<file path="src/rtl/ring_osc_freq_meter_pkg.sv">
// ---------------------------------------------------------------------------
// ring_osc_meas_pkg
// Shared definitions for the ring-oscillator frequency meter.
// Contents:
//   meas_state_e    : measurement FSM states (IDLE, ARM, GATE, DONE)
//   DEF_GATE_LOG2   : default gate window length exponent (window = 2^n clk)
//   DEF_COUNT_W     : default width of the edge counter / result
//   DEF_SYNC_STAGES : default depth of the osc_in synchronizer
// ---------------------------------------------------------------------------
package ring_osc_meas_pkg;

    typedef enum logic [1:0] {
        ST_IDLE = 2'd0,
        ST_ARM  = 2'd1,
        ST_GATE = 2'd2,
        ST_DONE = 2'd3
    } meas_state_e;

    localparam int DEF_GATE_LOG2   = 10;
    localparam int DEF_COUNT_W     = 16;
    localparam int DEF_SYNC_STAGES = 2;

endpackage : ring_osc_meas_pkg

</file>
<file path="src/rtl/ring_osc_freq_meter_if.sv">
// ---------------------------------------------------------------------------
// ring_osc_freq_meter_if
// Control/result bundle between the tile wrapper and the frequency meter.
// Signals:
//   start     : level request, sampled every clk by the meter
//   busy      : meter is arming or inside the gate window
//   done      : one-cycle pulse, count_out/overflow were just updated
//   overflow  : latched result saturated
//   count_out : latched edge count of the last completed window
// Modports:
//   master : wrapper side (drives start, observes results)
//   slave  : meter side
// ---------------------------------------------------------------------------
interface ring_osc_freq_meter_if #(
    parameter int COUNT_W = 16
);
    logic               start;
    logic               busy;
    logic               done;
    logic               overflow;
    logic [COUNT_W-1:0] count_out;

    modport master (
        output start,
        input  busy,
        input  done,
        input  overflow,
        input  count_out
    );

    modport slave (
        input  start,
        output busy,
        output done,
        output overflow,
        output count_out
    );
endinterface : ring_osc_freq_meter_if

</file>
<file path="src/rtl/ring_osc_freq_meter_osc_sync_edge.sv">
// ---------------------------------------------------------------------------
// osc_sync_edge
// Brings the free-running oscillator into the clk domain and flags its
// rising edges. osc_in goes through SYNC_STAGES flops, then one history
// flop; rise is high for one clk when the synchronized level goes 0->1.
// Inputs toggling faster than clk/2 alias; that is a property of the
// measurement, not something this block tries to detect.
// Ports:
//   clk    : system clock
//   rst_n  : asynchronous active-low reset (clears all flops)
//   osc_in : ring-oscillator output, asynchronous to clk
//   rise   : one-cycle rising-edge strobe, clk domain
// ---------------------------------------------------------------------------
module osc_sync_edge #(
    parameter int SYNC_STAGES = 2
) (
    input  logic clk,
    input  logic rst_n,
    input  logic osc_in,
    output logic rise
);

    logic [SYNC_STAGES-1:0] sync_p0;
    logic                   hist_p1;

    always_ff @(posedge clk or negedge rst_n) begin
        if (!rst_n) begin
            sync_p0 <= '0;
            hist_p1 <= 1'b0;
        end else begin
            sync_p0 <= {sync_p0[SYNC_STAGES-2:0], osc_in};
            hist_p1 <= sync_p0[SYNC_STAGES-1];
        end
    end

    assign rise = sync_p0[SYNC_STAGES-1] & ~hist_p1;

endmodule : osc_sync_edge

</file>
<file path="src/rtl/ring_osc_freq_meter.sv">
// ---------------------------------------------------------------------------
// ring_osc_freq_meter
// Counts rising edges of the ring oscillator over a gate window of
// 2^GATE_LOG2 clk cycles and latches the count for the tile wrapper.
//
// Timeline: start sampled high in IDLE at cycle T -> ARM at T+1 ->
// GATE at T+2 .. T+1+2^GATE_LOG2 -> DONE (done pulse, new result visible)
// at T+2+2^GATE_LOG2.
//
// Build option: define RING_OSC_FREQ_CONTINUOUS_EN to let DONE go straight
// to ARM while start is high (free-running measurements, 2-cycle gap).
// Without it DONE always returns to IDLE.
//
// Ports:
//   clk   : system clock
//   rst_n : asynchronous active-low reset
//   osc_in: ring-oscillator output, asynchronous to clk
//   meas  : slave side of ring_osc_freq_meter_if
//           (start in; busy, done, overflow, count_out out)
// ---------------------------------------------------------------------------
module ring_osc_freq_meter
    import ring_osc_meas_pkg::*;
#(
    parameter int GATE_LOG2   = DEF_GATE_LOG2,
    parameter int COUNT_W     = DEF_COUNT_W,
    parameter int SYNC_STAGES = DEF_SYNC_STAGES
) (
    input  logic                  clk,
    input  logic                  rst_n,
    input  logic                  osc_in,
    ring_osc_freq_meter_if.slave  meas
);

    // Saturating increment. The MSB of the result reports that an edge had
    // to be dropped because the counter was already all-ones.
    function automatic logic [COUNT_W:0] sat_inc(
        input logic [COUNT_W-1:0] cnt,
        input logic               inc
    );
        if (!inc)
            return {1'b0, cnt};
        if (&cnt)
            return {1'b1, cnt};
        return {1'b0, cnt + 1'b1};
    endfunction

    meas_state_e            state_q;
    meas_state_e            state_d;
    logic                   rise;
    logic [GATE_LOG2-1:0]   gate_cnt_q;
    logic                   gate_last;
    logic [COUNT_W-1:0]     edge_cnt_q;
    logic [COUNT_W-1:0]     edge_nxt;
    logic                   edge_lost;
    logic                   sat_q;
    logic                   sat_nxt;
    logic [COUNT_W-1:0]     count_q;
    logic                   ovf_q;
    logic                   busy_c;
    logic                   done_c;

    osc_sync_edge #(
        .SYNC_STAGES (SYNC_STAGES)
    ) u_sync (
        .clk    (clk),
        .rst_n  (rst_n),
        .osc_in (osc_in),
        .rise   (rise)
    );

    assign gate_last          = &gate_cnt_q;
    assign {edge_lost, edge_nxt} = sat_inc(edge_cnt_q, rise);
    assign sat_nxt            = sat_q | edge_lost;

    // FSM state register
    always_ff @(posedge clk or negedge rst_n) begin
        if (!rst_n)
            state_q <= ST_IDLE;
        else
            state_q <= state_d;
    end

    // FSM next-state logic
    always_comb begin
        state_d = state_q;
        unique case (state_q)
            ST_IDLE: if (meas.start) state_d = ST_ARM;
            ST_ARM:  state_d = ST_GATE;
            ST_GATE: if (gate_last) state_d = ST_DONE;
            ST_DONE: begin
`ifdef RING_OSC_FREQ_CONTINUOUS_EN
                state_d = meas.start ? ST_ARM : ST_IDLE;
`else
                state_d = ST_IDLE;
`endif
            end
        endcase
    end

    // FSM outputs: busy and done decode disjoint states, so they never
    // overlap.
    always_comb begin
        busy_c = 1'b0;
        done_c = 1'b0;
        unique case (state_q)
            ST_ARM, ST_GATE: busy_c = 1'b1;
            ST_DONE:         done_c = 1'b1;
            default:         ;
        endcase
    end

    // Gate window counting. The result is loaded on the last GATE cycle
    // (including an edge arriving on that cycle) so it is already valid
    // while done is high.
    always_ff @(posedge clk or negedge rst_n) begin
        if (!rst_n) begin
            gate_cnt_q <= '0;
            edge_cnt_q <= '0;
            sat_q      <= 1'b0;
            count_q    <= '0;
            ovf_q      <= 1'b0;
        end else begin
            if (state_q == ST_ARM) begin
                gate_cnt_q <= '0;
                edge_cnt_q <= '0;
                sat_q      <= 1'b0;
            end else if (state_q == ST_GATE) begin
                gate_cnt_q <= gate_cnt_q + 1'b1;
                edge_cnt_q <= edge_nxt;
                sat_q      <= sat_nxt;
                if (gate_last) begin
                    count_q <= edge_nxt;
                    ovf_q   <= sat_nxt;
                end
            end
        end
    end

    assign meas.busy      = busy_c;
    assign meas.done      = done_c;
    assign meas.overflow  = ovf_q;
    assign meas.count_out = count_q;

endmodule : ring_osc_freq_meter
</file>
<file path="src/flat_wrapper.sv">
// flat-port wrapper written by rule: the top's interface ports become plain ports
module ring_osc_freq_meter_flat import ring_osc_meas_pkg::*;
#(
    parameter int GATE_LOG2   = DEF_GATE_LOG2,
    parameter int COUNT_W     = DEF_COUNT_W,
    parameter int SYNC_STAGES = DEF_SYNC_STAGES
)
  (clk, rst_n, osc_in, meas_start, meas_busy, meas_done, meas_overflow, meas_count_out);
  ring_osc_freq_meter_if #(.COUNT_W(COUNT_W)) meas_i ();
  input  logic clk;
  input  logic rst_n;
  input  logic osc_in;
  input wire logic [$bits(meas_i.start)-1:0] meas_start;
  output wire logic [$bits(meas_i.busy)-1:0] meas_busy;
  output wire logic [$bits(meas_i.done)-1:0] meas_done;
  output wire logic [$bits(meas_i.overflow)-1:0] meas_overflow;
  output wire logic [$bits(meas_i.count_out)-1:0] meas_count_out;
  assign meas_i.start = meas_start;
  assign meas_busy = meas_i.busy;
  assign meas_done = meas_i.done;
  assign meas_overflow = meas_i.overflow;
  assign meas_count_out = meas_i.count_out;
  ring_osc_freq_meter #(.GATE_LOG2(GATE_LOG2), .COUNT_W(COUNT_W), .SYNC_STAGES(SYNC_STAGES)) u_core (.clk(clk), .rst_n(rst_n), .osc_in(osc_in), .meas(meas_i));
endmodule
</file>
<file path="config.mk">
export PLATFORM = ihp-sg13g2
export DESIGN_NAME = ring_osc_freq_meter_flat
export DESIGN_NICKNAME = d
export VERILOG_FILES = /design/src/rtl/ring_osc_freq_meter_pkg.sv /design/src/rtl/ring_osc_freq_meter_if.sv /design/src/rtl/ring_osc_freq_meter_osc_sync_edge.sv /design/src/rtl/ring_osc_freq_meter.sv /design/src/flat_wrapper.sv
export SDC_FILE = /design/constraint.sdc
export NUM_CORES = 1
export LEC_CHECK = 0
export ABC_AREA = 0
export BUFFER_PORTS_ARGS = -buffer_cell sg13g2_buf_4
export CORE_ASPECT_RATIO = 0.5
export CORE_MARGIN = 25
export CORE_UTILIZATION = 30
export DETAILED_ROUTE_END_ITERATION = 10
export HOLD_SLACK_MARGIN = 0.03
export PLACE_DENSITY = 0.5
export SYNTH_ARGS = -nofsm -noshare
export SYNTH_HDL_FRONTEND = slang
export SYNTH_SLANG_ARGS = --single-unit
</file>
<file path="constraint.sdc">
create_clock -name clk -period 1.2 [get_ports clk]
set_input_delay 0.36 -clock clk [delete_from_list [all_inputs] [get_ports clk]]
set_output_delay 0.36 -clock clk [all_outputs]
set_load 0.01 [all_outputs]
</file>
; Word level (Yosys, flattened, before mapping)
; Cells that the tools add are included.
[word_totals]
register_bits = 49
input_bits = 4
output_inout_bits = 19
wordCells = 43
[op_classes]
addsub = 2
muxes = 17
reduce_logical = 7
eq_ne = 5
bitwise = 4
[op_table]
columns = cell, count
row1 = 2-to-1 mux 17 bit, 4
row2 = 2-to-1 mux 16 bit, 2
row3 = 2-to-1 mux 10 bit, 2
row4 = adder 16 x 1 -> 16 bit (second input constant), 1
row5 = AND reduction 16 bit, 1
row6 = AND reduction 12 bit, 1
row7 = adder 10 x 1 -> 10 bit (second input constant), 1
row8 = AND reduction 10 bit, 1
row9 = case mux 2 bit (4 select lines), 1
row10 = 2-to-1 mux 1 bit, 6
row11 = == test 2 bit (second input constant), 2
row12 = 2-to-1 mux 2 bit, 2
row13 = == test 2 x 1 -> 1 bit (second input constant), 1
row14 = logical NOT 2 bit, 1
row15 = != test 2 x 1 -> 1 bit (second input constant), 1
row16 = != test 2 bit (second input constant), 1
row17 = inverter 1 bit, 2
row18 = AND reduction 2 bit, 1
row19 = nonzero test 2 bit, 1
row20 = OR reduction 2 bit, 1
row21 = AND 1 bit, 1
row22 = OR 1 bit, 1

; Longest topological paths before layout
; Gate-level depths: netlist of run 1.
[depth]
depth_word = 9
depth_mapped = 7
depth_no_buf = 5

; By module
; From an unflattened synthesis of run 1, not the netlist that was laid out.
[hier_totals]
hier_cells = 291
hier_area_um2 = 4746.2
[modules_own_cells]
columns = mod, area_each_um2, cells_each, instances
row1 = ring_osc_freq_meter, 4586.5, 287, 1
row2 = osc_sync_edge, 159.7, 4, 1

; Least setup slack after synthesis of run 1
; Ideal clock, no wire load.
[synth_timing]
path_type = reg-to-reg
start = register u_core.edge_cnt_q[0]
end = register u_core.edge_cnt_q[1]
path_stages_with_launch = 6
setup_slack_ns = -0.138
arrival_ns = 1.199
path_cell_list = dfrbpq_1 -> nand4_1 -> or4_1 -> o21ai_1 -> nor2_1 -> a221oi_1
[synth_via]
elab_chain_cells = 7
word_cells_on_any_way = 9
classes_between = 1 x add/sub / 7 x mux / 1 x reduce/logical
[synth_lines]
columns = item, line_no
row1 = "start, declared", ring_osc_freq_meter.sv:52  ; logic [COUNT_W-1:0] edge_cnt_q;
row2 = "start signal, assigned", ring_osc_freq_meter.sv:129  ; edge_cnt_q <= edge_nxt;
row3 = branches (longest 3 deep; another with adder 16 x 1 -> 16 bit), --
row4 = 2-to-1 mux 17 bit *, ring_osc_freq_meter.sv:44  ; return {1'b0, cnt + 1'b1};
row5 = 2-to-1 mux 17 bit *, ring_osc_freq_meter.sv:42  ; if (&cnt)
row6 = 2-to-1 mux 16 bit *, ring_osc_freq_meter.sv:127  ; end else if (state_q == ST_GATE) begin
row7 = 2-to-1 mux 16 bit *, ring_osc_freq_meter.sv:123  ; if (state_q == ST_ARM) begin
; Mark *: on every way between the ends. The select of a mux whose other input is x is not followed.
; A chain may end at the register's enable or synchronous reset.

; Worst setup path in the final report of run 1
[layout_timing]
start = register u_core.edge_cnt_q[2]
end = register u_core.edge_cnt_q[9]
; The elaborated chain is that of the path after synthesis.

==> results of run 1 <==
cell type report:
class | count | share of cell area [%]
multi-input combinational | 193 | 33.6
clock buffer | 9 | 3.61
clock inverter | 7 | 0.648
inverter | 30 | 2.93
sequential | 49 | 41.1
timing repair buffer | 107 | 18.1
timing repair:
action	4_1_cts	5_1_grt
resized for setup	3	27
setup buffers	3	11
endpoints found under the setup margin	10	29
cloned	0	0
pin swaps	1	18
worst max-delay path, cell delays in order, from the launching register on:
cell and delay, ps:
dfrbpq_2 200, nand3_1 120, buf_1 100, or4_1 210, o21ai_1 90, buf_2 130, buf_8 90, nor2b_2 30
a221oi_1 110
synth_stat cells (2+ instances only):
master and n:
a21o_1 2, a21oi_1 24, a221oi_1 6, a22oi_1 15, and2_1 4, and4_1 3
buf_1 12, dfrbpq_1 49, inv_1 30, mux2_1 3, nand2_1 25, nand2b_1 6
nand3_1 16, nand4_1 8, nor2_1 18, nor2b_1 5, nor3_1 17, nor4_1 3
o21ai_1 19, or2_1 2, xnor2_1 10
flip-flops by register name (all words and copies together) (netlist names):
signal / cells
u_core.meas.overflow: 1
u_core.sat_q: 1
u_core.u_sync.sync_p0: 2
u_core.edge_cnt_q: 16
u_core.u_sync.hist_p1: 1
u_core.meas.count_out: 16
u_core.gate_cnt_q: 10
u_core.state_q: 2
metrics by stage:
stage	setup TNS (ps)	instance area (um2)	total power [mW]
after floorplan	-339	4570	2.55
final	-22.5	5880	3.74
after global placement	-2.44	5370	2.71
after global routing	-994	5880	3.90
after detailed placement	-40.7	5370	2.72
after CTS	0	5650	3.74
worst paths after layout:
check | depth (start not counted) | from | to | slack, ps
max | 8 | u_core.edge_cnt_q[2] | u_core.edge_cnt_q[9] | -10
min | 0 | u_core.u_sync.sync_p0[0] | u_core.u_sync.sync_p0[1] | 190
max reg2reg | 8 | u_core.edge_cnt_q[2] | u_core.edge_cnt_q[9] | -10
min reg2reg | 0 | u_core.u_sync.sync_p0[0] | u_core.u_sync.sync_p0[1] | 190
max in group asynchronous | 2 | rst_n | u_core.meas.count_out[2] | 490
min in group asynchronous | 1 | rst_n | u_core.meas.count_out[15] | 390
layer usage:
layer	part of all wire, %	GRT usage, %	vias up
Metal5	0	0	-
Metal3	45	7.34	33
Metal2	54	10.2	1057
Metal4	1.2	0	0
Metal1	-	-	1252
cells by family after synthesis:
kind of cell	count (synthesis)
buffers and inverters	43
AOI/OAI and AO/OA	66
muxes	3
DFF	49
and+or+nand+nor	113
xor gates and xnor gates	11
power by group through the flow:
stage / Clock, mW / Sequential [mW] / Combinational [mW]
final: 1.01 / 2.37 / 0.369
after global routing: 1.12 / 2.37 / 0.408
after CTS: 1.04 / 2.36 / 0.346
after detailed placement: 0 / 2.38 / 0.344
after global placement: 0 / 2.38 / 0.338
after floorplan: 0 / 2.40 / 0.153
==> reports/qor.txt, run 1 <==
status - finished, violations left
failing checks - setup timing
area share of and/or/nand/nor cells after synthesis - 22.4%
via count - 2342
critical path type - reg2reg
gr ovfl total - 0
Final Util - 40.7%
Routed WL - 9730 um
NetSw - 0.684 mW
max-fanout violation count - 0
storage element area - 2410 um2
Tapcells - 0
Final Setup Violations - 2
Crit. End Element - flip-flop
DRT Pass-1 Iters - 4
post-place setup slack - -16.7 ps
final count of hold timing violations - 0
first-pass GRT wire length - 15400 um
Peak VDD IR - 0.00737 V
CTS tree - done
clock tree buffer depth - 2
sequential fraction of the synthesis area - 52.6%
Synth Warn # - 1
post-route ant nets - 0
post-synthesis compound-gate area fraction - 14.6%
# nets final - 394
Worst EP arrival - 1260 ps
leak pwr - 567 nW
Final Skew - 3.93 ps
commonest non-fill, non-tap cell in the layout - buf_1
Hold WS - 194 ps
post-synthesis xor/xnor area fraction - 3.50%
Slew Viols, Final - 0
Sink Count - 49
non-filler instance count after layout - 395
syn avg cell area - 16.0 um2
routed wire length on Metal3 - 4380 um
Cell variety after synth - 29
mux cell area share after synthesis - 1.19%
Worst EP required - 1240 ps
Initial Utilization - 31.6%
initial DRC count - 127
placed insts - 365
HPWL after DPL - 7220 um
Net Count, Synth - 289
Worst-Skew Late Latency - 180 ps
Pint - 3.06 mW
startpoint types - flip-flop
Via density - 5.93
diode count - 0
sequential power share - 63.2%
# rows - 22
share of Yosys cell area claimed by the top area cell type - 52.6%
Post-Syn Instances - 285
Sw Share - 18.3%
main combinational cell family by area after synthesis - simple AND/OR/NAND/NOR gates
Top-Level Pins - 23
synthesized cell area - 4560 um2
Core Region - 14400 um2
main flop type after synthesis - dfrbpq_1
final setup margin - -13.0 ps
area of the multi-input gates - 1980 um2
most frequent cells in the layout - buf_1, dfrbpq_1, inv_1
RSZ-0062 raised after global routing - true
Slew HR - 89.2%
DRT Metal2 WL - 5230 um
Logic pwr share - 9.9%
fmax - 0.824 GHz
PortBufs - 22
H-tree depth - 3
Die Ht - 137 um
Wirelength per Cell - 24.6 um
CTS Buf Count - 9
#FFs+latches synth - 49
# DRC - 0
CP Max Fanout - 4
period utilization - 101%
clock group share of total power - 26.9%
die area - 30800 um2
initial antenna violation count - 0
routed length on Metal4 - 120 um
pin count of the biggest net entering global routing - 9
worst slew pin tran - 270 ps
max cap viols - 0
all-layer global routing usage - 4.30%
Hold Path Class - reg2reg
GP Congestion - 0.448
clock-pin transition on the worst setup and hold timing paths - 30 ps
Die Width - 224 um
synth top area cells - dfrbpq_1, a21oi_1, nand2_1
hold_buf cts - 0
Root Buffer - buf_8
area leader, netlist - dfrbpq_1
vias in the first global route - 2485
minimum clock period - 1210 ps
Pwr Density - 637 nW/um2
layout cell share with drive strength beyond 1 - 19.2%
Area Overhead vs Synth - 28.8%
Fill cells - 904
Note: power is estimated with default switching activity, not from simulation.
==> run 2, diff against run 1 <==
Settings changed: CELL_PAD_IN_SITES_DETAIL_PLACEMENT set to 0, CELL_PAD_IN_SITES_GLOBAL_PLACEMENT set to 1, CTS_BUF_LIST set to sg13g2_buf_8, PLACE_DENSITY 0.5 to 0.59.
==> run 2 against run 1 <==
Effect of this change: the flow still finishes with violations (setup timing); maximum frequency is 2.1% lower; setup slack worse by 26 ps; cell count grew 2.8%; critical path depth decreased by 1; combinational power grew 1%; critical path type unchanged; clock power hardly changed; core utilization up 0.48 points; register-to-register slack lost 30 ps.
==> reports/qor.txt, run 2 (same netlist as run 1, synthesis figures left out) <==
status - finished, violations left
failing checks - setup timing
Final Setup Violations - 17 (+15)
# nets final - 405 (+2.8%)
Top-Level Pins - 23 (unchanged)
Pwr Density - 628 nW/um2 (-1.3%)
Design Power - 3.74 mW (-0.19%)
Tapcells - 0 (unchanged)
non-filler instance count after layout - 406 (+2.8%)
Die Ht - 137 um (unchanged)
period utilization - 103% (+2.1 points)
Metal3 usage - 7.52% (+0.19 points)
diode count - 0 (unchanged)
hold_buf cts - 0 (unchanged)
CTS Buf Count - 9 (unchanged)
Die Width - 224 um (unchanged)
final count of hold timing violations - 0 (unchanged)
DRT Metal2 WL - 5250 um (+0.44%)
Sink Count - 49 (unchanged)
Fill cells - 928 (+2.7%)
Hold EP - u_core.u_sync.sync_p0[1]
Logic pwr share - 10.0% (about the same)
max-fanout violation count - 0 (unchanged)
Crit path max-delay family - simple AND/OR/NAND/NOR gates
die area - 30800 um2 (unchanged)
most frequent cells in the layout - buf_1, dfrbpq_1, inv_1
area of the multi-input gates - 2000 um2 (+1.2%)
final setup margin - -38.6 ps (-25.6 ps)
# rows - 22 (unchanged)
post-route ant nets - 0 (unchanged)
critical path type - reg2reg
Hold Path Cell Cnt - 0 (unchanged)
clock-pin transition on the worst setup and hold timing paths - 30 ps (about the same)
gr busiest metal - Metal2
Hold WS - 198 ps (+4.25 ps)
crit-path max cell delay - 190 ps (-20 ps)
Via density - 5.91 (-0.26%)
fmax - 0.807 GHz (-2.1%)
pin count of the biggest net entering global routing - 9 (unchanged)
CP Max Fanout - 3 (-1)
minimum clock period - 1240 ps (+25.6 ps)
grt Metal4 use - 0.112% (+0.11 points)
Worst-Skew Late Latency - 180 ps (about the same)
Slew Viols, Final - 0 (unchanged)
sequential power share - 63.3% (about the same)
Crit. End Element - flip-flop
Wirelength per Cell - 24.6 um (-0.27%)
PortBufs - 22 (unchanged)
post-route setup TNS - -196 ps (-174 ps)
Buf/Inv on CP - 2 (-1)
RSZ-0062 raised after global routing - true
NetSw - 0.683 mW (-0.20%)
via count - 2401 (+2.5%)
all-layer global routing usage - 4.28% (-0.022 points)
CTS tree - done
Routed WL - 9970 um (+2.5%)
placed insts - 368 (+0.82%)
Area Overhead vs Synth - 30.3%
initial antenna violation count - 0 (unchanged)
Metal2 Track Usage GR - 9.71% (-0.45 points)
Critical R2R Launch - u_core.edge_cnt_q[6]
clock tree buffer depth - 2 (unchanged)
layout cell share with drive strength beyond 1 - 19.7% (+0.46 points)
gr ovfl total - 0 (unchanged)
Core Region - 14400 um2 (unchanged)
H-tree depth - 3 (unchanged)
Initial Utilization - 31.6% (unchanged)
DRT Pass-1 Iters - 4 (unchanged)
Hold Path Class - reg2reg
routed length on Metal4 - 198 um (+65%)
Slew HR - 90.8% (+1.5 points)
vias in the first global route - 2463 (-0.89%)
GP Congestion - 0.455 (+1.6%)
initial DRC count - 126 (-0.79%)
Root Buffer - buf_8
first-pass GRT wire length - 15400 um (about the same)
Pint - 3.05 mW (-0.19%)
crit path cell chain - nand4_1 > buf_4 > buf_8 > nor4_2 > nand3_1 > nand2b_1 > a221oi_1
Final Util - 41.2% (+0.48 points)
flop2flop setup slack - -40 ps (-30 ps)
commonest non-fill, non-tap cell in the layout - buf_1
Sw Share - 18.3% (about the same)
Final Skew - 3.16 ps (-0.766 ps)
leak pwr - 556 nW (-1.9%)
Reg2Reg Capture Point - u_core.edge_cnt_q[14]
Worst EP arrival - 1270 ps (about the same)
worst slew pin tran - 232 ps (-38.8 ps)
Worst Hold Launch - u_core.u_sync.sync_p0[0]
max cap viols - 0 (unchanged)
HPWL after DPL - 7360 um (+1.9%)
startpoint types - flip-flop
# DRC - 0 (unchanged)
Peak VDD IR - 0.00789 V (+7.1%)
routed wire length on Metal3 - 4520 um (+3.2%)
clock group share of total power - 26.7% (-0.2 points)
storage element area - 2420 um2 (about the same)
Slowest-stage cell, CP - nand3_1
Worst EP required - 1240 ps (about the same)
R2R cell count - 7 (-1)
[run 2: changes by cell type in the layout (fill, tap and decap cells not counted), sizes merged]
cell / previous run / this run
buf: 116 / 127
[run 2: worst max path at each step]
stage | cells past startpoint | endpoint | slack (ps) | from
after global routing | 7 | u_core.edge_cnt_q[14] | -140 | u_core.edge_cnt_q[6]
after floorplan | 5 | u_core.edge_cnt_q[1] | -70 | u_core.edge_cnt_q[5]
after CTS | 7 | u_core.edge_cnt_q[14] | -40 | u_core.edge_cnt_q[0]
after detailed placement | 6 | u_core.edge_cnt_q[1] | -40 | u_core.edge_cnt_q[3]
final | 7 | u_core.edge_cnt_q[14] | -40 | u_core.edge_cnt_q[6]
after global placement | 7 | u_core.edge_cnt_q[1] | -30 | u_core.edge_cnt_q[5]
[run 2: cell type report]
class | instances | share of cell area (%)
Sequential cell | 49 | 40.6
Multi-Input combinational cell | 193 | 33.6
Timing Repair Buffer | 118 | 18.7
Clock buffer | 9 | 3.57
Inverter | 30 | 2.81
Clock inverter | 7 | 0.641
[run 2: power by group through the flow]
stage,registers (mW),logic [mW],clock network (mW)
2_1_floorplan,2.40,0.153,0
3_3_place_gp,2.37,0.326,0
3_5_place_dp,2.38,0.329,0
4_1_cts,2.36,0.344,1.02
5_1_grt,2.37,0.417,1.09
6_report,2.36,0.373,0.999
[run 2: layer usage]
metal / vias to the layer above / part of all wire [%]
Metal2: 1084 / 53
Metal5: - / 0
Metal1: 1280 / -
Metal4: 0 / 2.0
Metal3: 37 / 45
[run 2: through the flow]
| stage | cell area (um2) | worst slack [ps] |
|---|---|---|
| global route | 5950 | -138 |
| CTS | 5690 | -36.4 |
| floorplan | 4570 | -73.9 |
| global placement | 5370 | -33.5 |
| detailed placement | 5370 | -43.1 |
| finish | 5950 | -38.6 |
[run 2: timing repair]
action / 4_1_cts / 5_1_grt
endpoints found under the setup margin: 8 / 31
pin swaps: 7 / 26
setup buffers: 8 / 15
gates resized for setup: 3 / 31
[run 2: worst reg2reg max path, stage by stage (launching register included)]
cell      delay [ps]
dfrbpq_1         180
nand4_1          120
buf_4            110
buf_8             80
nor4_2           160
nand3_1          190
nand2b_1         130
a221oi_1         140
==> run 3, diff against run 2 <==
--- a/config.mk
+++ b/config.mk
@@ -16,2 +16,3 @@
 export DETAILED_ROUTE_END_ITERATION = 10
+export GPL_TIMING_DRIVEN = 0
 export HOLD_SLACK_MARGIN = 0.03
==> constraint.sdc (replaced) <==
create_clock -name clk -period 1.2 [get_ports clk]
set_input_delay 0.24 -clock clk [delete_from_list [all_inputs] [get_ports clk]]
set_output_delay 0.24 -clock clk [all_outputs]
set_load 0.01 [all_outputs]
==> run 3 against run 2 <==
Effect of this change: the flow still finishes with violations (setup timing); register-to-register slack worse by 90 ps; via count is 0.50% lower; core utilization shrank 0.55 points; flip-flop and latch count stayed put; cell area down 1.3%; critical path depth is 2 higher; routed wire length increased by 6.0%; die area is the same; critical path type unchanged; critical endpoint is now u_core.edge_cnt_q[7]; largest cell class unchanged.
==> reports/qor.txt, run 3 (same netlist as run 1, synthesis figures left out) <==
HPWL after DPL - 7260 um (-1.3%)
vias in the first global route - 2459 (-0.16%)
Worst Hold Launch - osc_in
worst slew pin tran - 306 ps (+74.4 ps)
crit path cell chain - nand4_1 > buf_2 > buf_2 > or4_1 > o21ai_1 > buf_2 > buf_8 > nor2_1 > nor3_1
critical path type - reg2reg
gr ovfl total - 0 (unchanged)
first-pass GRT wire length - 16300 um (+6.2%)
leak pwr - 566 nW (+1.9%)
status - finished, violations left
DRT Pass-1 Iters - 4 (unchanged)
Crit. End Element - flip-flop
Slew Viols, Final - 0 (unchanged)
Wirelength per Cell - 27.7 um (+13%)
Sink Count - 49 (unchanged)
final count of hold timing violations - 0 (unchanged)
Final Skew - 2.38 ps (-0.780 ps)
Initial Utilization - 31.6% (unchanged)
placed insts - 325 (-12%)
Worst-Skew Late Latency - 180 ps (about the same)
max-fanout violation count - 0 (unchanged)
H-tree depth - 3 (unchanged)
Fill cells - 912 (-1.7%)
failing checks - setup timing
# nets final - 381 (-5.9%)
flop2flop setup slack - -130 ps (-90 ps)
final setup margin - -132 ps (-93.5 ps)
via count - 2389 (-0.50%)
Worst EP arrival - 1380 ps (+110 ps)
post-route ant nets - 0 (unchanged)
period utilization - 111% (+7.8 points)
RSZ-0062 raised after global routing - true
Final Setup Violations - 22 (+5)
Slew HR - 87.8% (-3.0 points)
R2R cell count - 9 (+2)
die area - 30800 um2 (unchanged)
Tapcells - 0 (unchanged)
# DRC - 0 (unchanged)
non-filler instance count after layout - 382 (-5.9%)
# rows - 22 (unchanged)
most frequent cells in the layout - buf_1, inv_1, buf_4
all-layer global routing usage - 4.61% (+0.33 points)
GP Congestion - 0.450 (-1.0%)
fmax - 0.751 GHz (-7.0%)
Core Region - 14400 um2 (unchanged)
Hold Path Class - in2reg
Root Buffer - buf_8
PortBufs - 22 (unchanged)
Routed WL - 10600 um (+6.0%)
Top-Level Pins - 23 (unchanged)
Via density - 6.25 (+5.8%)
Hold EP - u_core.u_sync.sync_p0[0]
Die Ht - 137 um (unchanged)
initial DRC count - 125 (-0.79%)
CTS Buf Count - 9 (unchanged)
clock-pin transition on the worst setup and hold timing paths - 30 ps (about the same)
crit-path max cell delay - 210 ps (+20 ps)
Peak VDD IR - 0.00546 V (-31%)
minimum clock period - 1330 ps (+93.5 ps)
Reg2Reg Capture Point - u_core.edge_cnt_q[7]
Pwr Density - 637 nW/um2 (+1.4%)
max cap viols - 0 (unchanged)
layout cell share with drive strength beyond 1 - 25.7% (+6.0 points)
CP most frequent cell - buf_2
Hold Path Cell Cnt - 1 (+1)
pin count of the biggest net entering global routing - 9 (unchanged)
initial antenna violation count - 0 (unchanged)
startpoint types - flip-flop
commonest non-fill, non-tap cell in the layout - buf_1
Die Width - 224 um (unchanged)
Critical R2R Launch - u_core.edge_cnt_q[5]
clock tree buffer depth - 2 (unchanged)
Worst EP required - 1250 ps (about the same)
Area Overhead vs Synth - 28.6%
diode count - 0 (unchanged)
Slowest-stage cell, CP - or4_1
CP Max Fanout - 3 (unchanged)
Hold WS - 149 ps (-49.6 ps)
CTS tree - done
[run 3: changes by cell type in the layout (fill, tap and decap cells not counted), sizes merged]
cell,previous run,this run
buf,127,103
[run 3: metal layers]
layer | share of wire [%] | vias up | wire (um) | GRT usage [%]
Metal1 | - | 1231 | - | -
Metal2 | 49 | 1085 | 5220 | 10.7
Metal3 | 47 | 71 | 4920 | 8.04
Metal4 | 3.9 | 2 | 414 | 0
Metal5 | 0.10 | - | 11 | 0
[run 3: repair_timing]
item,in CTS,in global routing
setup endpoints to repair,33,34
hold buffers,0,0
gates resized for setup,34,30
hold endpoints to repair,0,0
setup buffers,32,15
pin swaps,17,22
[run 3: through the flow]
step                total power, mW  setup WS, ps  utilization, %  setup TNS (ps)  instance area [um2]
finish                         3.74          -132            40.6           -1170                 5870
global route                   3.86          -183            40.6           -2930                 5870
CTS                            3.72         -59.8            38.9            -426                 5620
detailed placement             2.64          -434            34.7           -8400                 5020
global placement               2.63          -411            33.8           -7000                 4890
floorplan                      2.55         -73.9               -            -339                 4570
[run 3: how the worst max path moves through the flow]
stage	depth (start not counted)	to	slack (ps)	start
3_3_place_gp	5	u_core.edge_cnt_q[2]	-410	u_core.edge_cnt_q[5]
4_1_cts	9	u_core.edge_cnt_q[7]	-60	u_core.edge_cnt_q[5]
2_1_floorplan	5	u_core.edge_cnt_q[1]	-70	u_core.edge_cnt_q[5]
6_report	9	u_core.edge_cnt_q[7]	-130	u_core.edge_cnt_q[5]
3_5_place_dp	5	u_core.edge_cnt_q[2]	-430	u_core.edge_cnt_q[6]
5_1_grt	9	u_core.edge_cnt_q[7]	-180	u_core.edge_cnt_q[7]
[run 3: final cells by class]
type | instances | area (um2) | area share, %
Sequential cell | 49 | 2440 | 41.5
Inverter | 30 | 167 | 2.84
Multi-Input combinational cell | 193 | 2010 | 34.2
Timing Repair Buffer | 84 | 909 | 15.5
Clock inverter | 7 | 38.1 | 0.649
Clock buffer | 9 | 212 | 3.62
Buffer | 10 | 98.0 | 1.67
[run 3: where the power goes]
| part | switching, mW | internal (mW) |
|---|---|---|
| sequential | 0.0558 | 2.33 |
| combinational | 0.199 | 0.155 |
| clock | 0.429 | 0.569 |
[run 3: critical path, delay by kind of cell (launching register included)]
family	cells	cell delay (ps)
AND/OR/NAND/NOR	4	450
AO/OA/AOI/OAI	1	140
buffers and inverters	4	410
flip-flops	1	190
